## src/rtl/led_sink_scanner.sv

```systemverilog
// led_sink_scanner
//   Sub-board row-sink scanner for an LED matrix. The main board marks every
//   row change with a transition on i_TOGGLE_SYNC and marks the start of a frame
//   with i_HEAD_FLAG. This block resynchronises both strobes and tracks the
//   current row. It drives a one-hot, break-before-make sink vector and flags
//   frame misalignment. A watchdog declares the sync stream lost when it stops.
//
// Ports
//   i_CLK          local scanner clock
//   i_RESET        asynchronous active-high reset
//   i_TOGGLE_SYNC  async row strobe; every edge is one row event
//   i_HEAD_FLAG    async frame-head marker, stable around the row-0 event
//   o_LED_SINK     one-hot row sink enable, all-zero while blanked
//   o_ROW_IDX      current row index
//   o_BLANK        high while all sinks are forced off
//   o_SYNC_LOST    high while the sync stream is considered lost
//   o_FRAME_ERR    one-cycle pulse on early or missing frame head
module led_sink_scanner #(
    parameter  int ROWS        = 32,
    parameter  int SYNC_STAGES = 2,
    parameter  int BLANK_CYC   = 4,
    parameter  int TIMEOUT_CYC = 65535,
    localparam int RW          = (ROWS > 1) ? $clog2(ROWS) : 1
) (
    input  logic            i_CLK,
    input  logic            i_RESET,
    input  logic            i_TOGGLE_SYNC,
    input  logic            i_HEAD_FLAG,
    output logic [ROWS-1:0] o_LED_SINK,
    output logic [RW-1:0]   o_ROW_IDX,
    output logic            o_BLANK,
    output logic            o_SYNC_LOST,
    output logic            o_FRAME_ERR
);

    localparam int             BW       = $clog2(BLANK_CYC + 1);
    localparam int             WW       = $clog2(TIMEOUT_CYC + 1);
    localparam logic [RW-1:0]  LAST_ROW = RW'(ROWS - 1);
    localparam logic [BW-1:0]  BLK_END  = BW'(BLANK_CYC - 1);
    localparam logic [WW-1:0]  WD_END   = WW'(TIMEOUT_CYC - 1);

    typedef enum logic [1:0] {S_IDLE, S_BLANK, S_DRIVE, S_LOST} state_t;

    state_t                 state_q, state_d;
    logic [SYNC_STAGES-1:0] tog_sync_q, hd_sync_q;
    logic                   tog_prev_q, ev_q, hd_q;
    logic [RW-1:0]          row_q, row_d;
    logic [BW-1:0]          blk_q, blk_d;
    logic [WW-1:0]          wd_q, wd_d;
    logic [ROWS-1:0]        sink_d;
    logic                   blank_d, lost_d, err_d;

    // Synchronisers plus edge detector. The event strobe and the head sample
    // are registered together so the head is always judged at its own event.
    always_ff @(posedge i_CLK or posedge i_RESET) begin
        if (i_RESET) begin
            tog_sync_q <= '0;
            hd_sync_q  <= '0;
            tog_prev_q <= 1'b0;
            ev_q       <= 1'b0;
            hd_q       <= 1'b0;
        end else begin
            tog_sync_q <= {tog_sync_q[SYNC_STAGES-2:0], i_TOGGLE_SYNC};
            hd_sync_q  <= {hd_sync_q[SYNC_STAGES-2:0], i_HEAD_FLAG};
            tog_prev_q <= tog_sync_q[SYNC_STAGES-1];
            ev_q       <= tog_sync_q[SYNC_STAGES-1] ^ tog_prev_q;
            hd_q       <= hd_sync_q[SYNC_STAGES-1];
        end
    end

    // State register; outputs are registered from their next-state values.
    always_ff @(posedge i_CLK or posedge i_RESET) begin
        if (i_RESET) begin
            state_q     <= S_IDLE;
            row_q       <= '0;
            blk_q       <= '0;
            wd_q        <= '0;
            o_LED_SINK  <= '0;
            o_BLANK     <= 1'b1;
            o_SYNC_LOST <= 1'b0;
            o_FRAME_ERR <= 1'b0;
        end else begin
            state_q     <= state_d;
            row_q       <= row_d;
            blk_q       <= blk_d;
            wd_q        <= wd_d;
            o_LED_SINK  <= sink_d;
            o_BLANK     <= blank_d;
            o_SYNC_LOST <= lost_d;
            o_FRAME_ERR <= err_d;
        end
    end

    assign o_ROW_IDX = row_q;

    // Next-state logic. A row event always restarts blanking and the
    // watchdog, so it takes priority over a coincident watchdog expiry.
    always_comb begin
        state_d = state_q;
        row_d   = row_q;
        blk_d   = blk_q;
        wd_d    = wd_q;
        unique case (state_q)
            S_IDLE, S_LOST: begin
                // Only a frame head can (re)acquire the stream.
                if (ev_q && hd_q) begin
                    state_d = S_BLANK;
                    row_d   = '0;
                    blk_d   = '0;
                    wd_d    = '0;
                end
            end
            S_BLANK, S_DRIVE: begin
                if (ev_q) begin
                    state_d = S_BLANK;
                    blk_d   = '0;
                    wd_d    = '0;
                    if (hd_q || row_q == LAST_ROW) row_d = '0;
                    else                           row_d = row_q + RW'(1);
                end else if (wd_q == WD_END) begin
                    state_d = S_LOST;
                    row_d   = '0;
                    wd_d    = '0;
                end else begin
                    wd_d = wd_q + WW'(1);
                    if (state_q == S_BLANK) begin
                        if (blk_q == BLK_END) state_d = S_DRIVE;
                        else                  blk_d   = blk_q + BW'(1);
                    end
                end
            end
            default: state_d = S_IDLE;
        endcase
    end

    // Output decode from the next state, so sinks only ever light in DRIVE
    // and a row change always goes through BLANK first.
    always_comb begin
        sink_d  = (state_d == S_DRIVE) ? (ROWS'(1) << row_d) : '0;
        blank_d = (state_d != S_DRIVE);
        lost_d  = (state_d == S_LOST);
        // Alignment is only judged while locked; the acquiring head never flags.
        err_d   = ev_q && (state_q == S_BLANK || state_q == S_DRIVE) &&
                  (hd_q ? (row_q != LAST_ROW) : (row_q == LAST_ROW));
    end

endmodule

```

## config.mk

```make
export PLATFORM = ihp-sg13g2
export DESIGN_NAME = led_sink_scanner
export DESIGN_NICKNAME = d
export VERILOG_FILES = /design/src/rtl/led_sink_scanner.sv
export SDC_FILE = /design/constraint.sdc
export NUM_CORES = 1
export LEC_CHECK = 0
export ABC_AREA = 1
export BUFFER_PORTS_ARGS = -buffer_cell sg13g2_buf_2
export CORE_MARGIN = 25
export CORE_UTILIZATION = 35
export CTS_BUF_LIST = sg13g2_buf_2 sg13g2_buf_4 sg13g2_buf_8
export CTS_CLUSTER_DIAMETER = 150
export DETAILED_ROUTE_END_ITERATION = 7
export HOLD_SLACK_MARGIN = 0.03
export PLACE_DENSITY = 0.66
export SLEW_MARGIN = 15
export SYNTH_ARGS = -nofsm -noshare
export SYNTH_HDL_FRONTEND = slang
export SYNTH_SLANG_ARGS = --single-unit
export TNS_END_PERCENT = 5
```

## constraint.sdc

```tcl
create_clock -name i_CLK -period 2.8 [get_ports i_CLK]
set_input_delay 0 -clock i_CLK [delete_from_list [all_inputs] [get_ports i_CLK]]
set_output_delay 0 -clock i_CLK [all_outputs]
set_load 0.005 [all_outputs]
```

Yosys cells after proc, flatten, opt, wreduce, memory -nomap -nowiden:

Index checks and enable logic that the tools add are counted.

* output and inout port bits: 40
* logic and storage cells: 64
* bits in registers: 68

* bitwise operators: 1
* reduce and logical (&&, ||, !) cells: 9
* multiplexer cells: 23
* equal/unequal tests: 14
* shift-type cells: 1
* add/sub/neg operators: 3

Operators with widths (count)
* 16-bit 2-to-1 mux: 3
* 32-bit 2-to-1 mux: 1
* 16-bit case mux with 2 select lines: 1
* 1-bit by 5-bit << shifter with 32-bit output, first input constant: 1
* 5-bit 2-to-1 mux: 4
* 16-bit by 1-bit adder with 16-bit output, second input constant: 1
* 16-bit equality test, second input constant: 1
* 3-bit 2-to-1 mux: 5
* 2-bit 2-to-1 mux: 5
* 5-bit case mux with 2 select lines: 1
* 3-bit != test, second input constant: 3
* 2-bit equality test, second input constant: 4
* 3-bit case mux with 2 select lines: 1
* 5-bit by 1-bit adder with 5-bit output, second input constant: 1
* 5-bit equality test, second input constant: 1
* 5-bit != test, second input constant: 1
* 2-bit != test, second input constant: 2
* 2-bit case mux with 2 select lines: 1
* 4-bit AND reduction: 1
* 2-bit OR reduction: 2
* 3-bit by 1-bit adder with 3-bit output, second input constant: 1
* 3-bit by 2-bit equality test with 1-bit output, second input constant: 1
* 1-bit logical AND: 3
* 2-bit by 1-bit equality test with 1-bit output, second input constant: 1
* 4 further kinds: 5

Depth between registers and ports, before layout:

Gate-level depths: netlist of run 1.

* word-level depth: 8
* gate-level depth with buffers: 12
* gate-level depth less buffers: 12

Worst setup path before layout of run 1:

OpenSTA, ideal clock, no wires.

* path type: reg-to-reg
* start point: register state_q[1]
* end point: register o_LED_SINK[13]
* cell stages (with the launch flop): 10
* arrival: 1.157 ns
* path slack: 1.520 ns
* setup time: 0.123 ns
* period minus slack after synthesis: 1.280 ns
* cells stage by stage: dfrbpq_1 -> xnor2_1 -> nor2_2 -> inv_2 -> nor2_2 -> nor2_2 -> o21ai_1 -> buf_8 -> nand3_1 -> nor2_1

* elaborated cells on any way between the ends: 16
* those cells by class: 4 x eq/ne; 1 x shift; 8 x mux; 3 x reduce/logical

RTL lines
* start, declared: RTL line 44 `state_t state_q, state_d;`
* start signal, assigned: RTL line 83 `state_q <= state_d;`
* 2-bit by 1-bit equality test with 1-bit output (tied with other cells): RTL line 103 `unique case (state_q)`
* 2-bit OR reduction: RTL line 103
* 5-bit case mux with 2 select lines *: RTL line 103
* net row_d[3]: RTL line 47 `logic [RW-1:0] row_q, row_d;`
* 1-bit by 5-bit << shifter with 32-bit output *: RTL line 139 `sink_d = (state_d == S_DRIVE) ? (ROWS'(1) << row_d) : '0;`
* 32-bit 2-to-1 mux *: RTL line 139
* net sink_d[13]: RTL line 50 `logic [ROWS-1:0] sink_d;`
* end signal, assigned: RTL line 87 `o_LED_SINK <= sink_d;`
* end, declared: RTL line 29 `output logic [ROWS-1:0] o_LED_SINK,`

Mark *: on every way through the listed nets, which the timed path passes. The rest lies on a longest branch.
A chain may end at the register's enable or synchronous reset.

Worst setup path in the final report of run 1:

* start point: register state_q[0]
* end point: register o_LED_SINK[5]

* cells in the longest elaborated chain, start to end: 7
* elaborated cells on any way between the ends: 16
* those cells by class: 4 x eq/ne; 1 x shift; 8 x mux; 3 x reduce/logical

RTL lines
* 2-bit by 1-bit equality test with 1-bit output or 2-bit 2-to-1 mux (tied branches): RTL line 103, 126, 127
* 2-bit 2-to-1 mux: RTL line 126 `if (state_q == S_BLANK) begin`
* 2-bit 2-to-1 mux: RTL line 120 `end else if (wd_q == WD_END) begin`
* 2-bit 2-to-1 mux: RTL line 114 `if (ev_q) begin`
* 2-bit case mux with 2 select lines: RTL line 103
* 2-bit equality test: RTL line 139
* 32-bit 2-to-1 mux *: RTL line 139
* net sink_d[5]: RTL line 50

Marks and branches as above.

==> impl_metrics.py, run 1 <==
metrics = {
    "finish": {
        "num_antenna_cells": 0,
        "drive_gt1_share_pct": 19.7,
        "syn2layout_area_growth_pct": 18.5,
        "nets": 359,
        "final_cells": 365,
        "nFillCells": 861,
    },
    "floorplanning": {
        "placement_rows": 31,
        "die_x_microns": 171,
        "ios": 44,
        "core_sq_um": 14100,
        "nWellTaps": 0,
        "chipHeight_microns": 171,
        "start_util_pct": 36.2,
        "die_area_sq_um": 29100,
    },
    "timing": {
        "rsz0062_at_grt": "no",
        "final-setup-viol-count": 0,
        "relSlewSlack_pct": 85.9,
        "drv_fanout": 1,
        "drv_slew": 0,
        "fin_ws_ns": 1.13,
        "period_needed_ns": 1.67,
        "finClkSkew_ns": 0.00308,
        "fmax_mhz": 598,
        "worst_slew_pin_slew_ns": 0.354,
        "tns_ns": 0,
        "hold_viol": 0,
        "fin_crit_sh_pct": 59.7,
    },
    "cts": {
        "htree_num_levels": 4,
        "cts_tree": "built",
        "cts_root_buffer": "buf_4",
        "clkLatencyLatePin_ns": 0.33,
        "clock_path_buffers": 2,
        "cts_sinks": 68,
        "numCtsBuffers": 17,
        "cts.hold.buffers_added": 3,
        "cts_setup_buffers": 0,
        "cts_resized": 0,
        "path_clk_slew_ns": 0.03,
    },
    "worst_setup_path": {
        "cp.required_ns": 3.00,
        "cp_slowest_cell": "dfrbpq_1",
        "cp_data_arrival_time_ns": 1.87,
        "critPathKind": "reg -> reg",
        "critPathMaxFanout": 8,
        "start_kind": "flip-flop",
        "crit_chain": "xnor2_1 -> nor2_2 -> nand2_1 -> nor2_1 -> nand3_1 -> buf_1 -> buf_1 -> nor2_1",
        "max_stage_delay_ns": 0.23,
        "cp-end-kind": "flip-flop",
    },
    "synth": {
        "yosys_most_used_dff": "dfrbpq_1",
        "synth_seq_area_share_pct": 65.5,
        "syn-instance-count": 279,
        "synth_area_sq_um": 5090,
        "yosys_warnings": 1,
        "yosysTopAreaCell": "dfrbpq_1",
        "avgSynthCellArea_sq_um": 18.2,
        "yosysMostFrequentCell": "dfrbpq_1",
        "synth_commonest_cells": "dfrbpq_1 (68), nor2_1 (49), nand2_1 (35)",
        "synth_top_area_share_pct": 65.5,
        "synth_fp_nets": 283,
        "yosysUniqueCellTypes": 24,
        "ys_ff_latch": 68,
        "yosys-top-cells-area": "dfrbpq_1 (66%), nor2_1 (7.0%), nor3_1 (5.4%)",
    },
    "routing": {
        "viasPerCell": 5.59,
        "vias": 2039,
        "wl_microns": 8390,
        "wl_metal3_microns": 3500,
        "first_iter_violations": 70,
        "dr.pass1.iters": 4,
        "wl_per_cell_microns": 23.0,
        "drcViolationCount": 0,
        "wl_metal2_microns": 4800,
        "wl_metal4_microns": 91,
        "ant_nets": 0,
    },
    "global_routing": {
        "grt_max_degree": 17,
        "grt_pass1_wl_microns": 13400,
        "grt_usage_pct": 4.14,
        "antenna_found_initial": 0,
        "overflow": 0,
        "grt_pass1_vias": 2150,
    },
    "placement": {
        "gp_congestion": 0.485,
        "dpl.hpwl_microns": 6370,
        "io_buffers": 43,
        "dp_cells": 333,
        "dp_slack_ns": 1.16,
    },
    "job": {
        "max-cap-violations": 0,
    },
    "power_and_ir_drop": {
        "cellLeakagePower_uw": 0.531,
        "power.total_uw": 2410,
        "powerDensity_nw_per_um2": 400,
        "ir_drop_v": 0.00378,
    },
    "outcome": {
        "run_status": "finished, violations left",
        "violations": "max-fanout violations",
    },
    "min_path": {
        "hold_path.class": "in -> reg",
    },
}
-- flip-flops by register name (all words and copies together) (netlist names) --
signal / cells
hd_q: 1
state_q: 2
o_LED_SINK: 32
wd_q: 16
tog_sync_q: 2
hd_sync_q: 2
o_BLANK: 1
o_SYNC_LOST: 1
o_ROW_IDX: 5
blk_q: 3
ev_q: 1
tog_prev_q: 1
o_FRAME_ERR: 1
-- layout by cell type, fill, tap and decap left out --
cell type	instances
nor3_1	30
a22oi_1	1
buf_4	1
nand4_1	1
and3_1	2
buf_8	16
nand2_1	35
nor2_1	49
nand2_2	4
nor2b_1	7
xor2_1	3
inv_1	35
buf_1	17
dfrbpq_1	68
nand2b_1	2
a21o_1	1
dlygate4sd3_1	3
nand3_1	21
xnor2_1	2
and2_1	2
nor2_2	5
buf_2	43
a21oi_1	7
inv_2	3
o21ai_1	7
-- final cells by class --
class                      count  area [sq um]  share of cell area [%]
clock buffer                  17           392                    6.50
clock inverter                12          65.3                    1.08
sequential                    68          3330                    55.3
timing repair buffer          63           562                    9.33
multi-input combinational    179          1530                    25.4
inverter                      26           147                    2.44
-- routing by layer --
layer	track usage, %	vias up	share of wire, %
Metal4	0	0	1.1
Metal1	-	1112	-
Metal3	6.37	21	42
Metal2	10.6	906	57
Metal5	0	-	0
-- power by group --
| group | switching, uW | internal, uW |
|---|---|---|
| combinational | 178 | 94.6 |
| sequential | 33.4 | 1390 |
| clock | 272 | 443 |
-- stage by stage --
step	area, sq um	hold slack, ns	utilization (%)
floorplan	5090	0.0322	-
global placement	5520	0.0923	39.3
detailed placement	5520	0.0922	39.3
CTS	6030	0.114	42.9
global route	6030	0.102	42.9
finish	6030	0.129	42.9
-- cell families (layout without fill, tap and decap cells) --
family	count (synthesis)	after routing	share of synthesized area [%]
AOI/OAI and AO/OA	16	16	2.96
xor gates and xnor gates	5	5	1.43
buffers and inverters	32	118	4.42
DFF	68	68	65.5
and+or+nand+nor	158	158	25.7
-- critical path, delay by kind of cell, from the launching register on --
family | cells | cell delay (ns)
xor gates and xnor gates | 1 | 0.17
DFF | 1 | 0.23
and+or+nand+nor | 5 | 0.79
buffers and inverters | 2 | 0.36
-- path summary, 6_finish.rpt --
kind / slack [ns] / depth (start not counted) / startpoint / end
max: 1.13 / 8 / state_q[0] / o_LED_SINK[5]
min: 0.13 / 2 / i_TOGGLE_SYNC / tog_sync_q[0]
max reg2reg: 1.13 / 8 / state_q[0] / o_LED_SINK[5]
min reg2reg: 0.20 / 0 / tog_sync_q[0] / tog_sync_q[1]
max in group asynchronous: 1.73 / 6 / i_RESET / o_LED_SINK[15]
min in group asynchronous: 0.35 / 3 / i_RESET / o_ROW_IDX[0]
Power figures use the tool's default switching activity.
==> run 2: changes to the inputs <==
--- a/config.mk
+++ b/config.mk
@@ -5,7 +5,7 @@
 export SDC_FILE = /design/constraint.sdc
 export NUM_CORES = 1
 export LEC_CHECK = 0
-export ABC_AREA = 1
+export ABC_AREA = 0
 export BUFFER_PORTS_ARGS = -buffer_cell sg13g2_buf_2
 export CORE_MARGIN = 25
 export CORE_UTILIZATION = 35
@@ -13,7 +13,7 @@
 export CTS_CLUSTER_DIAMETER = 150
 export DETAILED_ROUTE_END_ITERATION = 7
 export HOLD_SLACK_MARGIN = 0.03
-export PLACE_DENSITY = 0.66
+export PLACE_DENSITY = 0.67
 export SLEW_MARGIN = 15
 export SYNTH_ARGS = -nofsm -noshare
 export SYNTH_HDL_FRONTEND = slang
==> constraint.sdc (replaced) <==
create_clock -name i_CLK -period 1.4 [get_ports i_CLK]
set_input_delay 0 -clock i_CLK [delete_from_list [all_inputs] [get_ports i_CLK]]
set_output_delay 0 -clock i_CLK [all_outputs]
set_load 0.005 [all_outputs]
==> run 2 against run 1 <==
Effect of this change:
- the run still ends with max-fanout violations unresolved
- clock skew grew 0.0050 ns
- combinational power grew to 3.0 times the previous value
- non-clock buffer count grew 54
- via count grew 15%
- critical path depth shrank 1
- cell count grew 15%
- wire length grew 19%
- design area grew 13%
- largest power group unchanged
==> impl_metrics.py, run 2 <==
metrics = {
    "placement": {
        "dp_cells": 383,
        "io_buffers": 43,
        "gp_congestion": 0.494,
        "dpl.hpwl_microns": 7500,
    },
    "synth": {
        "yosys_warnings": 1,
        "avgSynthCellArea_sq_um": 18.7,
        "synth_fp_nets": 290,
        "synth_seq_area_share_pct": 62.4,
        "synth_commonest_cells": "dfrbpq_1 (68), nor2_1 (47), nand2_1 (22)",
        "ys_ff_latch": 68,
        "synth_top_area_share_pct": 62.4,
        "synth_area_sq_um": 5340,
        "yosys_most_used_dff": "dfrbpq_1",
        "syn-instance-count": 286,
        "yosysMostFrequentCell": "dfrbpq_1",
        "yosysUniqueCellTypes": 28,
        "yosysTopAreaCell": "dfrbpq_1",
        "yosys-top-cells-area": "dfrbpq_1 (62%), nor2_1 (6.4%), xor2_1 (3.5%)",
    },
    "timing": {
        "fin_crit_sh_pct": 97.8,
        "finClkSkew_ns": 0.00810,
        "period_needed_ns": 1.37,
        "final-setup-viol-count": 0,
        "worst_slew_pin_slew_ns": 0.233,
        "drv_slew": 0,
        "drv_fanout": 1,
        "hold_viol": 0,
        "relSlewSlack_pct": 90.7,
        "rsz0062_at_grt": "yes",
        "fmax_mhz": 731,
    },
    "worst_setup_path": {
        "critPathLaunch": "wd_q[10]",
        "reg2reg_from": "wd_q[10]",
        "cp_data_arrival_time_ns": 1.59,
        "cp.required_ns": 1.62,
        "r2r_cells": 7,
        "start_kind": "flip-flop",
        "critPathKind": "reg -> reg",
        "critPathMaxFanout": 8,
        "cp-end-kind": "flip-flop",
    },
    "finish": {
        "syn2layout_area_growth_pct": 27.7,
        "nets": 415,
        "final_cells": 421,
        "num_antenna_cells": 0,
        "largest_reg_flops": 32,
        "regMostFlops": "o_LED_SINK",
        "final_common_cell": "dfrbpq_1",
        "drive_gt1_share_pct": 23.3,
        "final_cell_mix": "dfrbpq_1 (66), buf_2 (57), buf_1 (51)",
    },
    "power_and_ir_drop": {
        "swShare_pct": 21.0,
        "seq_power_share_pct": 56.2,
        "pwr-share-clk_pct": 28.0,
        "pwr-share-comb_pct": 15.8,
        "power.internal_uw": 4030,
        "power.total_uw": 5110,
        "power.switching_uw": 1070,
        "ir_drop_v": 0.0101,
        "cellLeakagePower_uw": 0.539,
        "powerDensity_nw_per_um2": 749,
    },
    "global_routing": {
        "antenna_found_initial": 0,
        "overflow": 0,
        "grt_max_degree": 17,
        "grt_pass1_wl_microns": 15800,
        "grt_pass1_vias": 2459,
        "grt_usage_pct": 4.61,
    },
    "routing": {
        "wl_metal3_microns": 4160,
        "dr.pass1.iters": 4,
        "viasPerCell": 5.59,
        "wl_per_cell_microns": 23.6,
        "drcViolationCount": 0,
        "wl_microns": 9940,
        "vias": 2353,
        "wl_metal2_microns": 5710,
        "wl_metal4_microns": 72,
        "first_iter_violations": 97,
        "ant_nets": 0,
    },
    "outcome": {
        "run_status": "finished, violations left",
        "violations": "max-fanout violations",
    },
    "floorplanning": {
        "placement_rows": 32,
        "chipHeight_microns": 173,
        "die_x_microns": 173,
        "ios": 44,
        "start_util_pct": 35.9,
        "die_area_sq_um": 30100,
        "nWellTaps": 0,
        "core_sq_um": 14900,
    },
    "cts": {
        "htree_num_levels": 4,
        "cts_tree": "built",
        "cts_sinks": 68,
        "clock_path_buffers": 2,
        "cts_root_buffer": "buf_4",
        "clkLatencyLatePin_ns": 0.34,
        "path_clk_slew_ns": 0.03,
        "numCtsBuffers": 17,
    },
    "min_path": {
        "min_path_cells": 2,
        "hold_path.class": "in -> reg",
        "hold_path.startpoint": "i_HEAD_FLAG",
    },
    "job": {
        "max-cap-violations": 0,
    },
}
[run 2: cell type report]
type	instances	area, sq um
multi-input combinational	191	1900
timing repair buffer	117	1040
sequential	68	3330
clock inverter	12	65.3
fill	877	8050
inverter	16	88.9
clock buffer	17	392
[run 2: power groups by stage]
stage / sequential (uW) / clock [uW] / combinational (uW)
global route: 2880 / 1540 / 908
global placement: 2890 / 0 / 739
detailed placement: 2900 / 0 / 743
CTS: 2870 / 1460 / 765
finish: 2870 / 1430 / 805
floorplan: 2880 / 0 / 445
[run 2: stage by stage]
stage | hold slack [ns] | setup slack [ns] | util (%) | area (sq um) | setup TNS [ns]
floorplan | 0.0322 | 0.00447 | - | 5340 | 0
global placement | 0.0926 | 0.0320 | 41.5 | 6170 | 0
detailed placement | 0.0916 | -0.0202 | 41.5 | 6170 | -0.0281
CTS | 0.133 | 0.00252 | 45.2 | 6720 | 0
global route | 0.111 | -0.0986 | 45.9 | 6820 | -2.32
finish | 0.134 | 0.0312 | 45.9 | 6820 | 0
[run 2: cells by family after synthesis]
kind of cell	Yosys count	share of synthesized area [%]
AND/OR/NAND/NOR	138	22.4
flip-flops	68	62.4
AO/OA/AOI/OAI	33	6.46
buffers and inverters	27	3.20
XOR/XNOR	19	5.17
multiplexers	1	0.340
[run 2: worst paths after layout]
check	slack (ns)	to
min in group asynchronous	0.37	o_LED_SINK[24]
setup reg to reg	0.03	o_LED_SINK[25]
hold reg to reg	0.19	hd_sync_q[1]
setup / recovery	0.03	o_LED_SINK[25]
hold / removal	0.13	hd_sync_q[0]
max in group asynchronous	0.56	wd_q[13]
[run 2: repair_timing]
item,CTS,global route
hold buffers,3,0
gates cloned,0,0
endpoints found under the hold margin,7,0
pin swaps,2,15
setup buffers,3,3
endpoints found under the setup margin,5,48
gates resized for setup,0,21
[run 2: per-layer routing]
| metal | track usage (%) | up-vias | share of wire (%) |
|---|---|---|---|
| Metal1 | - | 1268 | - |
| Metal2 | 11.9 | 1072 | 57 |
| Metal3 | 7.07 | 13 | 42 |
| Metal4 | 0 | 0 | 0.72 |
| Metal5 | 0 | - | 0 |
[run 2: critical path, cell delays in order (launching register included)]
cell,delay (ns)
dfrbpq_1,0.18
nand4_1,0.18
nor4_2,0.19
nand3_1,0.18
and2_1,0.13
a221oi_1,0.17
buf_4,0.17
nor3_1,0.05
==> run 3: changes to the inputs <==
--- a/config.mk
+++ b/config.mk
@@ -14,6 +14,7 @@
 export DETAILED_ROUTE_END_ITERATION = 7
 export HOLD_SLACK_MARGIN = 0.03
 export PLACE_DENSITY = 0.67
+export REMOVE_ABC_BUFFERS = 1
 export SLEW_MARGIN = 15
 export SYNTH_ARGS = -nofsm -noshare
 export SYNTH_HDL_FRONTEND = slang
==> run 3 against run 2 <==
Effect of this change:
- the run still ends with max-fanout violations unresolved
- clock skew decreased by 0.0022 ns
- wire length increased by 1.5%
- setup slack improved by 0.035 ns
- combinational power increased by 7.1%
- clock-buffer cell count unchanged
- sequential power about the same
- die area unchanged
- first-iteration DRC count increased by 35%
- global-route usage increased by 0.11 points
- maximum frequency increased by 2.6%
- largest power group unchanged
==> impl_metrics.py, run 3 (synthesis gave the netlist of run 2 again) <==
metrics = {
    "floorplanning": {
        "chipHeight_microns": 173,
        "die_x_microns": 173,
        "core_sq_um": 14900,
        "nWellTaps": 0,
        "start_util_pct": 35.9,
        "ios": 44,
        "die_area_sq_um": 30100,
        "placement_rows": 32,
    },
    "cts": {
        "clock_path_buffers": 2,
        "cts_tree": "built",
        "cts_sinks": 68,
        "numCtsBuffers": 17,
        "clkLatencyLatePin_ns": 0.34,
        "cts_root_buffer": "buf_4",
        "htree_num_levels": 4,
        "path_clk_slew_ns": 0.03,
    },
    "finish": {
        "final_cell_mix": "dfrbpq_1 (68), buf_2 (58), buf_1 (55)",
        "syn2layout_area_growth_pct": 29.1,
        "num_antenna_cells": 0,
        "nets": 421,
        "regMostFlops": "o_LED_SINK",
        "final_common_cell": "dfrbpq_1",
        "utilization_pct": 46.4,
        "drive_gt1_share_pct": 23.0,
        "largest_reg_flops": 32,
    },
    "routing": {
        "drcViolationCount": 0,
        "viasPerCell": 5.73,
        "first_iter_violations": 131,
        "vias": 2448,
        "dr.pass1.iters": 4,
        "wl_microns": 10100,
        "wl_per_cell_microns": 23.6,
        "ant_nets": 0,
    },
    "worst_setup_path": {
        "crit_chain": "xor2_1 -> buf_1 -> o21ai_1 -> buf_1 -> nor3_1 -> nand4_1 -> xor2_1 -> nor2_1",
        "max_stage_delay_ns": 0.20,
        "cp.required_ns": 1.62,
        "critPathMaxFanout": 5,
        "worst-path-buf-inv": 2,
        "cp-end-kind": "flip-flop",
        "cp_slowest_cell": "xor2_1",
        "crit_family": "simple AND/OR/NAND/NOR gates",
        "start_kind": "flip-flop",
        "cp_data_arrival_time_ns": 1.55,
        "critPathKind": "reg -> reg",
    },
    "placement": {
        "gp_congestion": 0.491,
        "dpl.hpwl_microns": 7440,
        "io_buffers": 43,
        "dp_slack_ns": 0.00749,
    },
    "global_routing": {
        "grt_pass1_vias": 2428,
        "overflow": 0,
        "antenna_found_initial": 0,
        "grt_usage_pct": 4.72,
        "grt_max_degree": 17,
        "grt_pass1_wl_microns": 15900,
    },
    "timing": {
        "fin_crit_sh_pct": 95.3,
        "tns_ns": 0,
        "period_needed_ns": 1.33,
        "final-setup-viol-count": 0,
        "hold_viol": 0,
        "finClkSkew_ns": 0.00587,
        "fin_ws_ns": 0.0658,
        "relSlewSlack_pct": 88.2,
        "fmax_mhz": 750,
        "rsz0062_at_grt": "yes",
        "drv_slew": 0,
        "worst_slew_pin_slew_ns": 0.295,
        "drv_fanout": 1,
        "holdWs_ns": 0.125,
    },
    "power_and_ir_drop": {
        "cellLeakagePower_uw": 0.537,
        "ir_drop_v": 0.00828,
        "powerDensity_nw_per_um2": 750,
    },
    "outcome": {
        "run_status": "finished, violations left",
        "violations": "max-fanout violations",
    },
    "job": {
        "max-cap-violations": 0,
    },
    "min_path": {
        "hold_path.class": "in -> reg",
    },
}
-- run 3: per-stage QoR --
step	cells	power, uW	area, sq um
after detailed placement	378	3650	6160
after global routing	427	5410	6890
after global placement	378	3640	6160
after floorplan	275	3310	5250
after CTS	410	5120	6680
final	427	5170	6890
-- run 3: cell type report --
class / count / area, sq um
Multi-Input combinational cell: 191 / 1910
Timing Repair Buffer: 123 / 1110
Clock inverter: 12 / 65.3
Sequential cell: 68 / 3330
Inverter: 16 / 87.1
Fill cell: 881 / 7970
Clock buffer: 17 / 392
-- run 3: path summary, 6_finish.rpt --
check                             start             end  slack (ns)  cells past startpoint
max in group asynchronous       i_RESET  o_LED_SINK[22]        0.59                      5
setup reg to reg             state_q[1]         wd_q[6]        0.07                      8
hold reg to reg            hd_sync_q[0]    hd_sync_q[1]        0.19                      0
min in group asynchronous       i_RESET   tog_sync_q[1]        0.34                      3
setup / recovery             state_q[1]         wd_q[6]        0.07                      8
hold / removal              i_HEAD_FLAG    hd_sync_q[0]        0.13                      2
-- run 3: what timing repair did --
item                       CTS  global route
setup buffers                0            17
pin swaps                    2            12
resized for setup            2            18
hold buffers                 3             0
hold endpoints to repair     4             0
setup endpoints to repair    7            47
-- run 3: layer usage --
layer	GRT usage [%]	vias to the layer above	wire length, microns
Metal3	7.38	46	4470
Metal2	12.0	1119	5400
Metal1	-	1283	-
Metal5	0	-	0
Metal4	0	0	220
-- run 3: power by group --
part / switching (uW) / internal (uW) / total (uW)
Clock: 553 / 886 / 1440
Sequential: 60.6 / 2810 / 2870
Combinational: 493 / 369 / 862
